`src/rtl/apb_bus_arbiter_pkg.sv`:
```
// Shared definitions for the APB bus arbiter: FSM states, bus widths and
// the address field used to pick the target slave.
package apb_bus_arbiter_pkg;

    localparam int APB_ADDR_W = 32;
    localparam int APB_DATA_W = 32;

    // Slave index lives in addr[DEC_MSB:DEC_LSB]; all other upper bits are ignored.
    localparam int DEC_LSB = 12;
    localparam int DEC_MSB = 15;
    localparam int DEC_W   = DEC_MSB - DEC_LSB + 1;

    typedef enum logic [1:0] {
        IDLE   = 2'd0,
        SETUP  = 2'd1,
        ACCESS = 2'd2,
        DECERR = 2'd3
    } apb_state_e;

endpackage

```
`src/rtl/apb_bus_arbiter_rr_arbiter2.sv`:
```
// Two-input round-robin arbiter. On a tie the requester that did not win
// last time is granted; last_grant only moves when the owner strobes update.
module rr_arbiter2 (
    input  logic       clk,
    input  logic       rst,
    input  logic [1:0] req,
    input  logic       update,
    output logic       grant,
    output logic       any_req
);

    logic last_grant_q;
    logic last_grant_d;

    // Pick the winner for the current request pattern and the next history bit.
    always_comb begin
        grant        = 1'b0;
        any_req      = |req;
        last_grant_d = last_grant_q;
        case (req)
            2'b01:   grant = 1'b0;
            2'b10:   grant = 1'b1;
            2'b11:   grant = ~last_grant_q;
            default: grant = 1'b0;
        endcase
        if (update) begin
            last_grant_d = grant;
        end else begin
            last_grant_d = last_grant_q;
        end
    end

    // History register; resets to 1 so requester 0 wins the first tie.
    always_ff @(posedge clk or posedge rst) begin
        if (rst) begin
            last_grant_q <= 1'b1;
        end else begin
            last_grant_q <= last_grant_d;
        end
    end

endmodule

```
`src/rtl/apb_bus_arbiter.sv`:
```
// Shares one APB bus between the CPU data port (requester 0) and the
// DMA/debug port (requester 1). Round-robin arbitration, address decode to
// one-hot PSEL, SETUP/ACCESS sequencing, wait-state timeout and decode error.
module apb_bus_arbiter
    import apb_bus_arbiter_pkg::*;
#(
    parameter int NUM_SLAVES = 4,
    parameter int TIMEOUT    = 16
) (
    input  logic                           clk,
    input  logic                           rst,
    input  logic                           req0_valid,
    input  logic                           req0_we,
    input  logic [APB_ADDR_W-1:0]          req0_addr,
    input  logic [APB_DATA_W-1:0]          req0_wdata,
    output logic                           req0_ready,
    output logic [APB_DATA_W-1:0]          req0_rdata,
    output logic                           req0_err,
    input  logic                           req1_valid,
    input  logic                           req1_we,
    input  logic [APB_ADDR_W-1:0]          req1_addr,
    input  logic [APB_DATA_W-1:0]          req1_wdata,
    output logic                           req1_ready,
    output logic [APB_DATA_W-1:0]          req1_rdata,
    output logic                           req1_err,
    output logic [APB_ADDR_W-1:0]          paddr,
    output logic                           pwrite,
    output logic                           penable,
    output logic [NUM_SLAVES-1:0]          psel,
    output logic [APB_DATA_W-1:0]          pwdata,
    input  logic [APB_DATA_W*NUM_SLAVES-1:0] prdata,
    input  logic [NUM_SLAVES-1:0]          pready
);

    localparam int CNT_W = $clog2(TIMEOUT + 1);
    localparam logic [CNT_W-1:0] CNT_LAST  = CNT_W'(TIMEOUT - 1);
    localparam logic [DEC_W:0]   NS_LIMIT  = (DEC_W + 1)'(NUM_SLAVES);

    apb_state_e            state_q, state_d;
    logic                  grant_q, grant_d;
    logic                  we_q, we_d;
    logic [APB_ADDR_W-1:0] addr_q, addr_d;
    logic [APB_DATA_W-1:0] wdata_q, wdata_d;
    logic [CNT_W-1:0]      wait_cnt_q, wait_cnt_d;

    logic                  arb_grant_s;
    logic                  arb_any_s;
    logic                  arb_update_s;
    logic [APB_ADDR_W-1:0] cand_addr_s;
    logic                  cand_decerr_s;
    logic [DEC_W-1:0]      idx_s;
    logic                  bus_active_s;
    logic                  sel_pready_s;
    logic [APB_DATA_W-1:0] sel_rdata_s;
    logic                  done_s;
    logic                  err_s;
    logic [APB_DATA_W-1:0] rdata_s;

    rr_arbiter2 u_arb (
        .clk     (clk),
        .rst     (rst),
        .req     ({req1_valid, req0_valid}),
        .update  (arb_update_s),
        .grant   (arb_grant_s),
        .any_req (arb_any_s)
    );

    assign cand_addr_s   = arb_grant_s ? req1_addr : req0_addr;
    assign cand_decerr_s = ({1'b0, cand_addr_s[DEC_MSB:DEC_LSB]} >= NS_LIMIT);
    assign idx_s         = addr_q[DEC_MSB:DEC_LSB];
    assign bus_active_s  = (state_q == SETUP) || (state_q == ACCESS);

    // Select ready/read data of the addressed slave; other slaves are ignored.
    always_comb begin
        sel_pready_s = 1'b0;
        sel_rdata_s  = {APB_DATA_W{1'b0}};
        psel         = {NUM_SLAVES{1'b0}};
        for (int k = 0; k < NUM_SLAVES; k++) begin
            if (idx_s == k[DEC_W-1:0]) begin
                sel_pready_s = pready[k];
                sel_rdata_s  = prdata[APB_DATA_W*k +: APB_DATA_W];
                psel[k]      = bus_active_s;
            end else begin
                psel[k]      = 1'b0;
            end
        end
    end

    // Next-state logic: arbitration and latching in IDLE, APB phase sequencing after.
    always_comb begin
        state_d      = state_q;
        grant_d      = grant_q;
        we_d         = we_q;
        addr_d       = addr_q;
        wdata_d      = wdata_q;
        wait_cnt_d   = wait_cnt_q;
        arb_update_s = 1'b0;
        case (state_q)
            IDLE: begin
                if (arb_any_s) begin
                    arb_update_s = 1'b1;
                    grant_d      = arb_grant_s;
                    we_d         = arb_grant_s ? req1_we    : req0_we;
                    addr_d       = cand_addr_s;
                    wdata_d      = arb_grant_s ? req1_wdata : req0_wdata;
                    wait_cnt_d   = {CNT_W{1'b0}};
                    if (cand_decerr_s) begin
                        state_d = DECERR;
                    end else begin
                        state_d = SETUP;
                    end
                end else begin
                    state_d = IDLE;
                end
            end
            SETUP: begin
                state_d    = ACCESS;
                wait_cnt_d = {CNT_W{1'b0}};
            end
            ACCESS: begin
                if (sel_pready_s || (wait_cnt_q == CNT_LAST)) begin
                    state_d = IDLE;
                end else begin
                    state_d    = ACCESS;
                    wait_cnt_d = wait_cnt_q + {{(CNT_W-1){1'b0}}, 1'b1};
                end
            end
            DECERR:  state_d = IDLE;
            default: state_d = IDLE;
        endcase
    end

    // State and latched-request registers; reset aborts any transfer in flight.
    always_ff @(posedge clk or posedge rst) begin
        if (rst) begin
            state_q    <= IDLE;
            grant_q    <= 1'b0;
            we_q       <= 1'b0;
            addr_q     <= {APB_ADDR_W{1'b0}};
            wdata_q    <= {APB_DATA_W{1'b0}};
            wait_cnt_q <= {CNT_W{1'b0}};
        end else begin
            state_q    <= state_d;
            grant_q    <= grant_d;
            we_q       <= we_d;
            addr_q     <= addr_d;
            wdata_q    <= wdata_d;
            wait_cnt_q <= wait_cnt_d;
        end
    end

    assign paddr   = addr_q;
    assign pwrite  = we_q;
    assign pwdata  = wdata_q;
    assign penable = (state_q == ACCESS);

    // Completion: slave ready, wait-state timeout, or decode error; only the granted side sees it.
    always_comb begin
        done_s = 1'b0;
        err_s  = 1'b0;
        rdata_s = {APB_DATA_W{1'b0}};
        if (state_q == ACCESS) begin
            done_s  = sel_pready_s || (wait_cnt_q == CNT_LAST);
            err_s   = ~sel_pready_s;
            rdata_s = (sel_pready_s && !we_q) ? sel_rdata_s : {APB_DATA_W{1'b0}};
        end else if (state_q == DECERR) begin
            done_s  = 1'b1;
            err_s   = 1'b1;
            rdata_s = {APB_DATA_W{1'b0}};
        end else begin
            done_s  = 1'b0;
        end
        req0_ready = done_s && !grant_q;
        req0_err   = done_s && !grant_q && err_s;
        req0_rdata = (done_s && !grant_q) ? rdata_s : {APB_DATA_W{1'b0}};
        req1_ready = done_s && grant_q;
        req1_err   = done_s && grant_q && err_s;
        req1_rdata = (done_s && grant_q) ? rdata_s : {APB_DATA_W{1'b0}};
    end

endmodule

```
`config.mk`:
```
export PLATFORM = ihp-sg13g2
export DESIGN_NAME = apb_bus_arbiter
export DESIGN_NICKNAME = d
export VERILOG_FILES = /design/src/rtl/apb_bus_arbiter_pkg.sv /design/src/rtl/apb_bus_arbiter_rr_arbiter2.sv /design/src/rtl/apb_bus_arbiter.sv
export SDC_FILE = /design/constraint.sdc
export NUM_CORES = 1
export LEC_CHECK = 0
export ABC_AREA = 1
export BUFFER_PORTS_ARGS = -buffer_cell sg13g2_buf_2
export CAP_MARGIN = 10
export CORE_MARGIN = 24
export CORE_UTILIZATION = 35
export CTS_CLUSTER_SIZE = 7
export DETAILED_ROUTE_END_ITERATION = 10
export PLACE_DENSITY = 0.7
export SYNTH_ARGS = -nofsm -noshare
export SYNTH_HDL_FRONTEND = slang
export SYNTH_SLANG_ARGS = --single-unit
```
`constraint.sdc`:
```
create_clock -name clk -period 2.1 [get_ports clk]
set_input_delay 0.315 -clock clk [delete_from_list [all_inputs] [get_ports clk]]
set_output_delay 0.315 -clock clk [all_outputs]
set_load 0.005 [all_outputs]
```
==> impl_metrics.tcl, run 1 <==
set metrics [dict create \
    outcome "finished, violations left" \
    violations "fanout limit" \
    detail_route.first_pass.iterations 4 \
    fin_crit_ns 1.98 \
    rr_startpoint "state_q[0]$_DFF_PP0_" \
    final_max_slew_viol_count 0 \
    tap_cells 0 \
    worst_ir_drop_vdd_mv 10.7 \
    routed_wire_length_per_instance_um 30.9 \
    worst_path_dominant_cell_family "simple AND/OR/NAND/NOR gates" \
    drive_above_1_share_pct 49.7 \
    p_seq_share_pct 42.1 \
    p_clk_share_pct 21.5 \
    drv_fanout 1 \
    p_total_mw 7.47 \
    cp-start-kind "register" \
    synth_sequential_area_ratio_pct 40.0 \
    yosysWarnings 1 \
    synth_commonest_cells "207 x sg13g2_nand2_1, 75 x sg13g2_a22oi_1, 74 x sg13g2_dfrbpq_1" \
    cts_buffers 17 \
    worst_reg_to_reg_path_cell_count 8 \
    synth.distinct_cells 27 \
    place.detailed.instances 1089 \
    vias 6025 \
    synth_most_common_cell "sg13g2_nand2_1" \
    synth_area_leader_cell "sg13g2_dfrbpq_1" \
    endpoint "req0_err" \
    ys.flop_type "sg13g2_dfrbpq_1" \
    fin_util_pct 54.3 \
    grt_pass1_wl_um 48300 \
    largest_fanout_on_the_critical_path 8 \
    antenna_violations_before_repair 0 \
    req_time_crit_path_ns 1.78 \
    final_cell_count_no_fill 1117 \
    wl_um 34500 \
    rr_endpoint "paddr[11]$_DFFE_PP0P_" \
    timing.setup.tns_ns 0 \
    setup.reg_to_reg.worst_slack_ns 0.67 \
    comb_power_share_pct 36.4 \
    postSynthAreaPerCell_um2 14.0 \
    fp.coreArea_um2 24900 \
    clock_input_transition_at_the_sequential_cells_of_the_worst_setup_and_hold_paths_ns 0.03 \
    io_buffers 403 \
    detail_route.drc_violations 0 \
    hold_ws_ns 0.194 \
    globalRoute.totalOverflow 0 \
    vias_in_the_first_global_route 6228 \
    p_per_area_nw_per_um2 552 \
    slowest_delay_ns 0.28 \
    total_stage_count_of_the_critical_path 11 \
    clock_tree.htree_level_count 4 \
    cts_buffer_depth 2 \
    hpwlAfterDp_um 30600 \
    p_leak_nw 807 \
    maxCapViolCount 0 \
    cpMaxStageDelayCell "sg13g2_dfrbpq_1" \
    hold_path_class "input port to register" \
    endpoint_kind "output pin" \
    fp.dieArea_um2 43600 \
    row_count 41 \
    path_cells "inv_2 -> nand4_1 -> nand2_2 -> nor2_2 -> nand2_2 -> nand2_2 -> nor2_2 -> inv_8 -> buf_1 -> nor2b_1 -> buf_2" \
    final_critical_path_setup_slack_ns 0.117 \
    internal_pwr_total_mw 5.17 \
    ios 404 \
    switch_pwr_mw 2.30 \
    worst_path_buffer_plus_inverter_count 4 \
    areaGrowthSynthToFinish_pct 49.3 \
    fp.dieH_um 209 \
    fin_worst_skew_ns 0.00771 \
    detailedPlace.worstSlack_ns 0.345 \
    gr-usage-all-layers_pct 10.0 \
    worstPathArrival_ns 1.67 \
    cp-startpoint "paddr[13]$_DFFE_PP0P_" \
    holdCritStartpoint "req0_wdata[10]" \
    antenna_violation_net_count_after_detailed_routing 0 \
    timing.slew.headroom_pct 86.0 \
    synthDominantCellAreaShare_pct 40.0 \
    criticalPathCategory "register to output pin" \
    post_synth_main_area_contributors "sg13g2_dfrbpq_1 40%, sg13g2_nand2_1 17%, sg13g2_a22oi_1 9.0%, sg13g2_nor2_2 7.7%, sg13g2_nand3_1 6.1%" \
    nNetsFinal 1379 \
    timing.fmax_ghz 0.504 \
    insertedDiodeCount 0 \
    clock_latency_ns 0.29 \
    vias_cell 5.39 \
    finalSetupViolations 0 \
    syn-instance-count 647 \
    maximum_number_of_pins_on_one_net_before_global_route_repair 17 \
    cts_root_buf "sg13g2_buf_8" \
    final_min_period_over_clock_period_pct 94.4 \
    initial_utilization_pct 36.4 \
    finalWeightedCongestion 0.640 \
    clkSinkCount 74 \
    fillers 1459 \
    detailed_place.area_um2 12600 \
    final_cell_area_um2 13500 \
    power.share.switching_pct 30.7 \
    finalHoldViolCount 0 \
    synth.net_count 913 \
    worstMarginPinSlew_ns 0.352 \
    postSynthRegisterBits 74 \
    initialDrtViolationCount 338 \
    tritoncts "built" \
    cpMostUsedCell "sg13g2_nand2_2" \
    width_of_the_die_um 209 \
    ctsHoldBuffers 0 \
    synth_cell_area_um2 9060 \
]
sequential cells by signal, indices dropped and copies added (netlist names):
| name | count |
|---|---|
| state_q | 2 |
| grant_q | 1 |
| paddr | 32 |
| pwrite | 1 |
| wait_cnt_q | 5 |
| u_arb.last_grant_q | 1 |
| pwdata | 32 |
worst register-to-register path: cells and delay by family (launching register included):
kind,cells,stage delay (ns)
AO/OA/AOI/OAI,1,0.12
AND/OR/NAND/NOR,3,0.23
buffers and inverters,4,0.74
flip-flops,1,0.24
per-layer routing:
metal / routed length (um) / vias to the layer above / part of all wire (%) / track usage [%]
Metal2: 15100 / 2748 / 44 / 20.6
Metal1: - / 3136 / - / -
Metal3: 18700 / 137 / 54 / 19.5
Metal5: 10 / - / 0.029 / 0
Metal4: 734 / 4 / 2.1 / 0
cell usage in the layout, fill, tap and decap left out, drive strengths merged:
master	synthesis	routed
inv	27	33
buf	50	514
nor2	75	75
nand2	243	243
nor2b	8	8
a21o	1	1
a22oi	75	75
nand4	4	4
nor3	3	3
nor4	4	4
nand2b	2	2
dfrbpq	74	74
a21oi	2	2
nand3	61	61
o21ai	16	16
nand3b	1	1
xnor2	1	1
kinds of logic (layout without fill, tap and decap cells):
kind of cell,count (synthesis),in the layout,share of synthesized area (%)
flip-flops,74,74,40.0
AND/OR/NAND/NOR,401,401,38.6
buffers and inverters,77,547,10.3
XOR/XNOR,1,1,0.160
AO/OA/AOI/OAI,94,94,10.9
worst min path at each step:
stage | endpoint | slack (ns) | cells past startpoint
3_3_place_gp | wait_cnt_q[2]$_DFFE_PP0P_ | 0.29 | 2
4_1_cts | pwdata[10]$_DFFE_PP0P_ | 0.17 | 3
3_5_place_dp | u_arb.last_grant_q$_DFFE_PP1P_ | 0.30 | 2
2_1_floorplan | wait_cnt_q[2]$_DFFE_PP0P_ | 0.28 | 2
5_1_grt | pwdata[6]$_DFFE_PP0P_ | 0.17 | 3
6_report | pwdata[10]$_DFFE_PP0P_ | 0.19 | 3
power by group through the flow:
stage | registers [mW] | clock network, mW | logic [mW]
after CTS | 3.15 | 1.63 | 2.67
after detailed placement | 3.14 | 0 | 2.68
after floorplan | 3.08 | 0 | 1.76
final | 3.14 | 1.61 | 2.72
after global placement | 3.15 | 0 | 2.65
after global routing | 3.20 | 1.68 | 2.99
layout make-up:
cell class / count / area [um^2] / area share, %
clock buffers: 17 / 749 / 5.54
clock inverters: 6 / 32.7 / 0.241
inverters: 27 / 163 / 1.21
multi-input cells: 496 / 4500 / 33.3
flip-flops and latches: 74 / 3630 / 26.8
repair buffers: 497 / 4450 / 32.9
timing repair:
item                                    in CTS  in global routing
resized for setup                            0                  8
setup buffers                                0                  5
endpoints found under the setup margin       0                 65
endpoints found under the hold margin        0                  0
Power figures use the tool's default switching activity.
==> run 2: changes to the inputs <==
Settings changed: ABC_AREA 1 to not set, CTS_BUF_LIST set to sg13g2_buf_4 sg13g2_buf_8 sg13g2_buf_16, PLACE_DENSITY 0.7 to 0.71.
==> impl_metrics.tcl, run 2 <==
set metrics [dict create \
    io_buffers 403 \
    antenna_violation_net_count_after_detailed_routing 0 \
    synth_sequential_area_ratio_pct 42.6 \
    hold_path_class "input port to register" \
    layout_commonest_cell "sg13g2_buf_2" \
    syn-instance-count 507 \
    cts_buffer_depth 2 \
    final_max_slew_viol_count 0 \
    cp-start-kind "register" \
    vias_cell 5.53 \
    final_min_period_over_clock_period_pct 94.1 \
    row_count 40 \
    postSynthAreaPerCell_um2 16.8 \
    detail_route.drc_violations 0 \
    violations "fanout limit" \
    largest_fanout_on_the_critical_path 8 \
    fillers 1333 \
    final_cell_area_um2 13000 \
    tritoncts "built" \
    areaGrowthSynthToFinish_pct 52.1 \
    initialDrtViolationCount 192 \
    synth_cell_area_um2 8520 \
    detail_route.first_pass.iterations 4 \
    worst_reg_to_reg_path_cell_count 6 \
    timing.fmax_ghz 0.506 \
    mostFrequentLayoutCells "409 x sg13g2_buf_2, 79 x sg13g2_inv_1, 75 x sg13g2_buf_1, 74 x sg13g2_dfrbpq_1, 69 x sg13g2_o21ai_1" \
    rr_startpoint "state_q[0]$_DFF_PP0_" \
    top_layer "Metal5" \
    outcome "finished, violations left" \
    ys.flop_type "sg13g2_dfrbpq_1" \
    endpoint_kind "output pin" \
    seqCellArea_um2 3630 \
    min_delay_path_depth 3 \
    multiInputGateArea_um2 3820 \
    clock_input_transition_at_the_sequential_cells_of_the_worst_setup_and_hold_paths_ns 0.03 \
    postSynthRegisterBits 74 \
    route.metal4.wl_um 513 \
    finalWeightedCongestion 0.716 \
    ios 404 \
    yosysWarnings 1 \
    metal3_length_um 17800 \
    timing.setup.tns_ns 0 \
    maximum_number_of_pins_on_one_net_before_global_route_repair 17 \
    criticalPathCategory "register to output pin" \
    tap_cells 0 \
    fin_crit_ns 1.98 \
    p_per_area_nw_per_um2 592 \
    fin_worst_skew_ns 0.00445 \
    nNetsFinal 1233 \
    setup.reg_to_reg.worst_slack_ns 0.76 \
    clock_tree.htree_level_count 4 \
    antenna_violations_before_repair 0 \
    wl_metal2_um 15000 \
    synth_area_leader_cell "sg13g2_dfrbpq_1" \
    clock_latency_ns 0.29 \
    drv_fanout 1 \
    gr-usage-all-layers_pct 10.2 \
    synthDominantCellAreaShare_pct 42.6 \
    grt_pass1_wl_um 46400 \
    maxCapViolCount 0 \
    req_time_crit_path_ns 1.78 \
    fp.dieH_um 204 \
    synth.net_count 773 \
    routed_wire_length_per_instance_um 34.5 \
    initial_utilization_pct 36.2 \
    finalHoldViolCount 0 \
    finalSetupViolations 0 \
    timing.hold.worst_endpoint "paddr[26]$_DFFE_PP0P_" \
    synth_commonest_cells "74 x sg13g2_dfrbpq_1, 73 x sg13g2_inv_1, 69 x sg13g2_o21ai_1" \
    vias 5373 \
    drive_above_1_share_pct 45.0 \
    width_of_the_die_um 204 \
    post_synth_main_area_contributors "sg13g2_dfrbpq_1 43%, sg13g2_mux4_1 14%, sg13g2_a22oi_1 8.3%, sg13g2_o21ai_1 7.4%, sg13g2_nor2_1 5.2%" \
    globalRoute.totalOverflow 0 \
    vias_in_the_first_global_route 5724 \
    p_leak_nw 753 \
    fp.coreArea_um2 23500 \
    rr_endpoint "paddr[5]$_DFFE_PP0P_" \
    timing.slew.headroom_pct 83.3 \
    synth.distinct_cells 28 \
    clkSinkCount 74 \
    insertedDiodeCount 0 \
    worstPathArrival_ns 1.66 \
    cts_buffers 17 \
    cp-startpoint "paddr[13]$_DFFE_PP0P_" \
    rsz0062_at_grt "no" \
    worst_ir_drop_vdd_mv 8.22 \
    cts_root_buf "sg13g2_buf_8" \
    hpwlAfterDp_um 29900 \
    worstMarginPinSlew_ns 0.418 \
    synth_most_common_cell "sg13g2_dfrbpq_1" \
    wl_um 33500 \
    detailed_place.area_um2 12100 \
    fp.dieArea_um2 41600 \
    holdCritStartpoint "req1_addr[26]" \
]
==> run 2: layout make-up <==
cell class              instances  share of cell area, %
clock buffers                  17                   5.79
multi-input cells             313                   29.5
clock inverters                 6                  0.252
repair buffers                488                   33.4
flip-flops and latches         74                   28.0
inverters                      73                   3.07
==> run 2: routing by layer <==
metal   track usage, %  vias up
Metal5           0.109        -
Metal4          0.0527        6
Metal3            19.4       93
Metal2            21.5     2491
Metal1               -     2783
==> run 2: cell families (layout without fill, tap and decap cells) <==
group,count (synthesis),in the layout,synth area share (%)
DFF,74,74,42.6
xor gates and xnor gates,1,1,0.170
buffers and inverters,120,584,12.5
and+or+nand+nor,130,130,12.2
muxes,36,36,15.2
AOI/OAI and AO/OA,146,146,17.3
==> run 2: metrics by stage <==
| stage | setup WS (ns) | utilization [%] | power, mW | hold WS (ns) | cells |
|---|---|---|---|---|---|
| final | 0.124 | 55.1 | 7.66 | 0.220 | 971 |
| after CTS | 0.0251 | 54.9 | 7.69 | 0.203 | 967 |
| after global routing | 0.00505 | 55.1 | 8.06 | 0.205 | 971 |
| after global placement | 0.312 | 51.6 | 6.01 | 0.267 | 944 |
| after floorplan | 0.289 | - | 5.06 | 0.249 | 507 |
| after detailed placement | 0.247 | 51.6 | 6.05 | 0.265 | 944 |
==> run 2: where the power goes <==
group	total, mW	internal (mW)	switching (mW)
registers	3.09	2.84	0.255
logic	2.95	1.53	1.42
clock network	1.62	1.15	0.473
total	7.66	5.52	2.15
==> run 2: worst max-delay path: stages (launching register included) <==
cell,delay (ns)
sg13g2_dfrbpq_1,0.21
sg13g2_mux2_1,0.18
sg13g2_nand3_1,0.06
sg13g2_buf_4,0.10
sg13g2_nand4_1,0.16
sg13g2_nand3b_1,0.08
sg13g2_buf_1,0.19
sg13g2_buf_1,0.22
sg13g2_nor2_1,0.08
sg13g2_buf_2,0.09
==> run 2: how the worst max path moves through the flow <==
stage          slack, ns  cells after the start                  end
3_3_place_gp        0.31                      8       req1_rdata[29]
3_5_place_dp        0.25                      8       req1_rdata[28]
2_1_floorplan       0.29                      1  grant_q$_DFFE_PP0P_
6_report            0.12                      9       req0_rdata[23]
5_1_grt            0.005                      8       req0_rdata[23]
4_1_cts             0.03                      7       req1_rdata[28]
==> run 2: what timing repair did <==
item,CTS,global route
hold buffers,0,0
setup buffers,0,4
resized for setup,0,2
endpoints found under the setup margin,0,61
==> run 3: changes to the inputs <==
Settings changed: ABC_AREA set to 1, CORE_UTILIZATION 35 to 44, PLACE_DENSITY 0.71 to 0.85.
==> impl_metrics.tcl, run 3 (synthesis results as in run 1) <==
set metrics [dict create \
    vias 6226 \
    detail_route.drc_violations 0 \
    hold_path_class "input port to register" \
    fin_worst_skew_ns 0.00470 \
    io_buffers 403 \
    vias_in_the_first_global_route 6224 \
    ios 404 \
    ctsHoldBuffers 0 \
    worst_reg_to_reg_path_cell_count 8 \
    timing.setup.tns_ns 0 \
    maximum_number_of_pins_on_one_net_before_global_route_repair 17 \
    p_leak_nw 511 \
    timing.slew.headroom_pct 83.0 \
    fp.coreArea_um2 20000 \
    outcome "finished, violations left" \
    req_time_crit_path_ns 1.78 \
    detail_route.first_pass.iterations 5 \
    detailed_place.area_um2 12600 \
    worstPathArrival_ns 1.62 \
    timing.fmax_ghz 0.517 \
    violations "fanout limit" \
    cp-start-kind "register" \
    clock_latency_ns 0.29 \
    endpoint_kind "output pin" \
    total_stage_count_of_the_critical_path 10 \
    final_min_period_over_clock_period_pct 92.2 \
    maxCapViolCount 0 \
    layout_commonest_cell "sg13g2_buf_2" \
    initialDrtViolationCount 521 \
    rsz0062_at_grt "no" \
    globalRoute.totalOverflow 0 \
    largest_fanout_on_the_critical_path 8 \
    clock_input_transition_at_the_sequential_cells_of_the_worst_setup_and_hold_paths_ns 0.03 \
    criticalPathCategory "register to output pin" \
    antenna_violations_before_repair 0 \
    clkSinkCount 74 \
    mostFrequentLayoutCells "425 x sg13g2_buf_2, 207 x sg13g2_nand2_1, 75 x sg13g2_a22oi_1, 73 x sg13g2_dfrbpq_1, 66 x sg13g2_buf_1" \
    tap_cells 0 \
    finalSetupViolations 0 \
    final_max_slew_viol_count 0 \
    min_delay_path_depth 3 \
    row_count 37 \
    fp.dieArea_um2 36700 \
    drv_fanout 1 \
    grt_pass1_wl_um 49100 \
    worst_path_buffer_plus_inverter_count 5 \
    initial_utilization_pct 45.3 \
    areaGrowthSynthToFinish_pct 49.0 \
    width_of_the_die_um 191 \
    path_cells "inv_2 -> nor4_2 -> buf_2 -> buf_1 -> buf_1 -> a22oi_1 -> nand2_1 -> nand2_2 -> nor2_2 -> buf_2" \
    wl_um 35300 \
    finalHoldViolCount 0 \
    nNetsFinal 1377 \
    routed_wire_length_per_instance_um 31.6 \
    cts_root_buf "sg13g2_buf_8" \
    clock_tree.htree_level_count 4 \
    worst_path_dominant_cell_family "buffers and inverters" \
    antenna_violation_net_count_after_detailed_routing 0 \
    drive_above_1_share_pct 49.9 \
    insertedDiodeCount 0 \
    cts_buffer_depth 2 \
    fin_crit_ns 1.94 \
    cpMaxStageDelayCell "sg13g2_dfrbpq_1" \
    finalWeightedCongestion 0.673 \
    tritoncts "built" \
    p_per_area_nw_per_um2 556 \
    hpwlAfterDp_um 30500 \
    worst_ir_drop_vdd_mv 16.1 \
    worstMarginPinSlew_ns 0.427 \
    fp.dieH_um 191 \
    p_total_mw 7.51 \
    vias_cell 5.58 \
    final_cell_area_um2 13500 \
    cts_buffers 17 \
    slowest_delay_ns 0.27 \
    gr-usage-all-layers_pct 12.3 \
]
run 3: cell count changes in the layout (fill, tap and decap cells not counted), moves of 10 or more:
cell	before	now
sg13g2_a22oi_1	65	75
sg13g2_buf_2	409	425
sg13g2_inv_1	79	30
sg13g2_mux4_1	32	0
sg13g2_nand2_1	34	207
sg13g2_nand2_2	0	36
sg13g2_nand3_1	7	61
sg13g2_nor2_1	61	11
sg13g2_nor2_2	6	64
sg13g2_o21ai_1	69	16
run 3: area by class of cell:
cell class                 instances  area [um^2]
clock inverter                     6         32.7
clock buffer                      17          749
timing repair buffer             495         4420
multi-input combinational        496         4500
sequential                        74         3630
inverter                          27          163
fill                            1025         6510
run 3: repair_timing:
action | 4_1_cts | 5_1_grt
endpoints found under the setup margin | 0 | 66
setup buffers | 0 | 11
resized for setup | 0 | 8
run 3: path summary, 6_finish.rpt:
| path | slack (ns) | from | to |
|---|---|---|---|
| hold / removal | 0.21 | req0_wdata[28] | pwdata[28]$_DFFE_PP0P_ |
| setup / recovery | 0.16 | paddr[13]$_DFFE_PP0P_ | req0_rdata[8] |
| setup reg to reg | 0.43 | state_q[1]$_DFF_PP0_ | paddr[8]$_DFFE_PP0P_ |
| max in group asynchronous | 1.17 | rst | paddr[18]$_DFFE_PP0P_ |
| min in group asynchronous | 0.41 | rst | pwdata[13]$_DFFE_PP0P_ |
| hold reg to reg | 0.30 | u_arb.last_grant_q$_DFFE_PP1P_ | u_arb.last_grant_q$_DFFE_PP1P_ |
run 3: stage by stage:
stage	utilization [%]	setup slack (ns)	instances	hold slack, ns
floorplan	-	0.289	647	0.276
global placement	62.9	0.367	1081	0.290
detailed placement	62.9	0.344	1081	0.298
CTS	66.8	0.0328	1104	0.196
global route	67.5	0.00591	1115	0.192
finish	67.5	0.164	1115	0.205
run 3: worst min-delay path, cell delays in order:
cell            delay (ns)
sg13g2_buf_2          0.06
sg13g2_inv_1          0.03
sg13g2_o21ai_1        0.05
run 3: routing by layer:
| metal | vias up | global-route usage (%) | wire, um |
|---|---|---|---|
| Metal2 | 2890 | 26.6 | 15200 |
| Metal3 | 198 | 22.4 | 18600 |
| Metal1 | 3130 | - | - |
| Metal5 | - | 0 | 90 |
| Metal4 | 8 | 0.526 | 1390 |
run 3: where the power goes:
| group | internal (mW) | switching (mW) |
|---|---|---|
| Combinational | 1.18 | 1.56 |
| Sequential | 2.85 | 0.299 |
| Clock | 1.15 | 0.474 |
| Total | 5.18 | 2.33 |
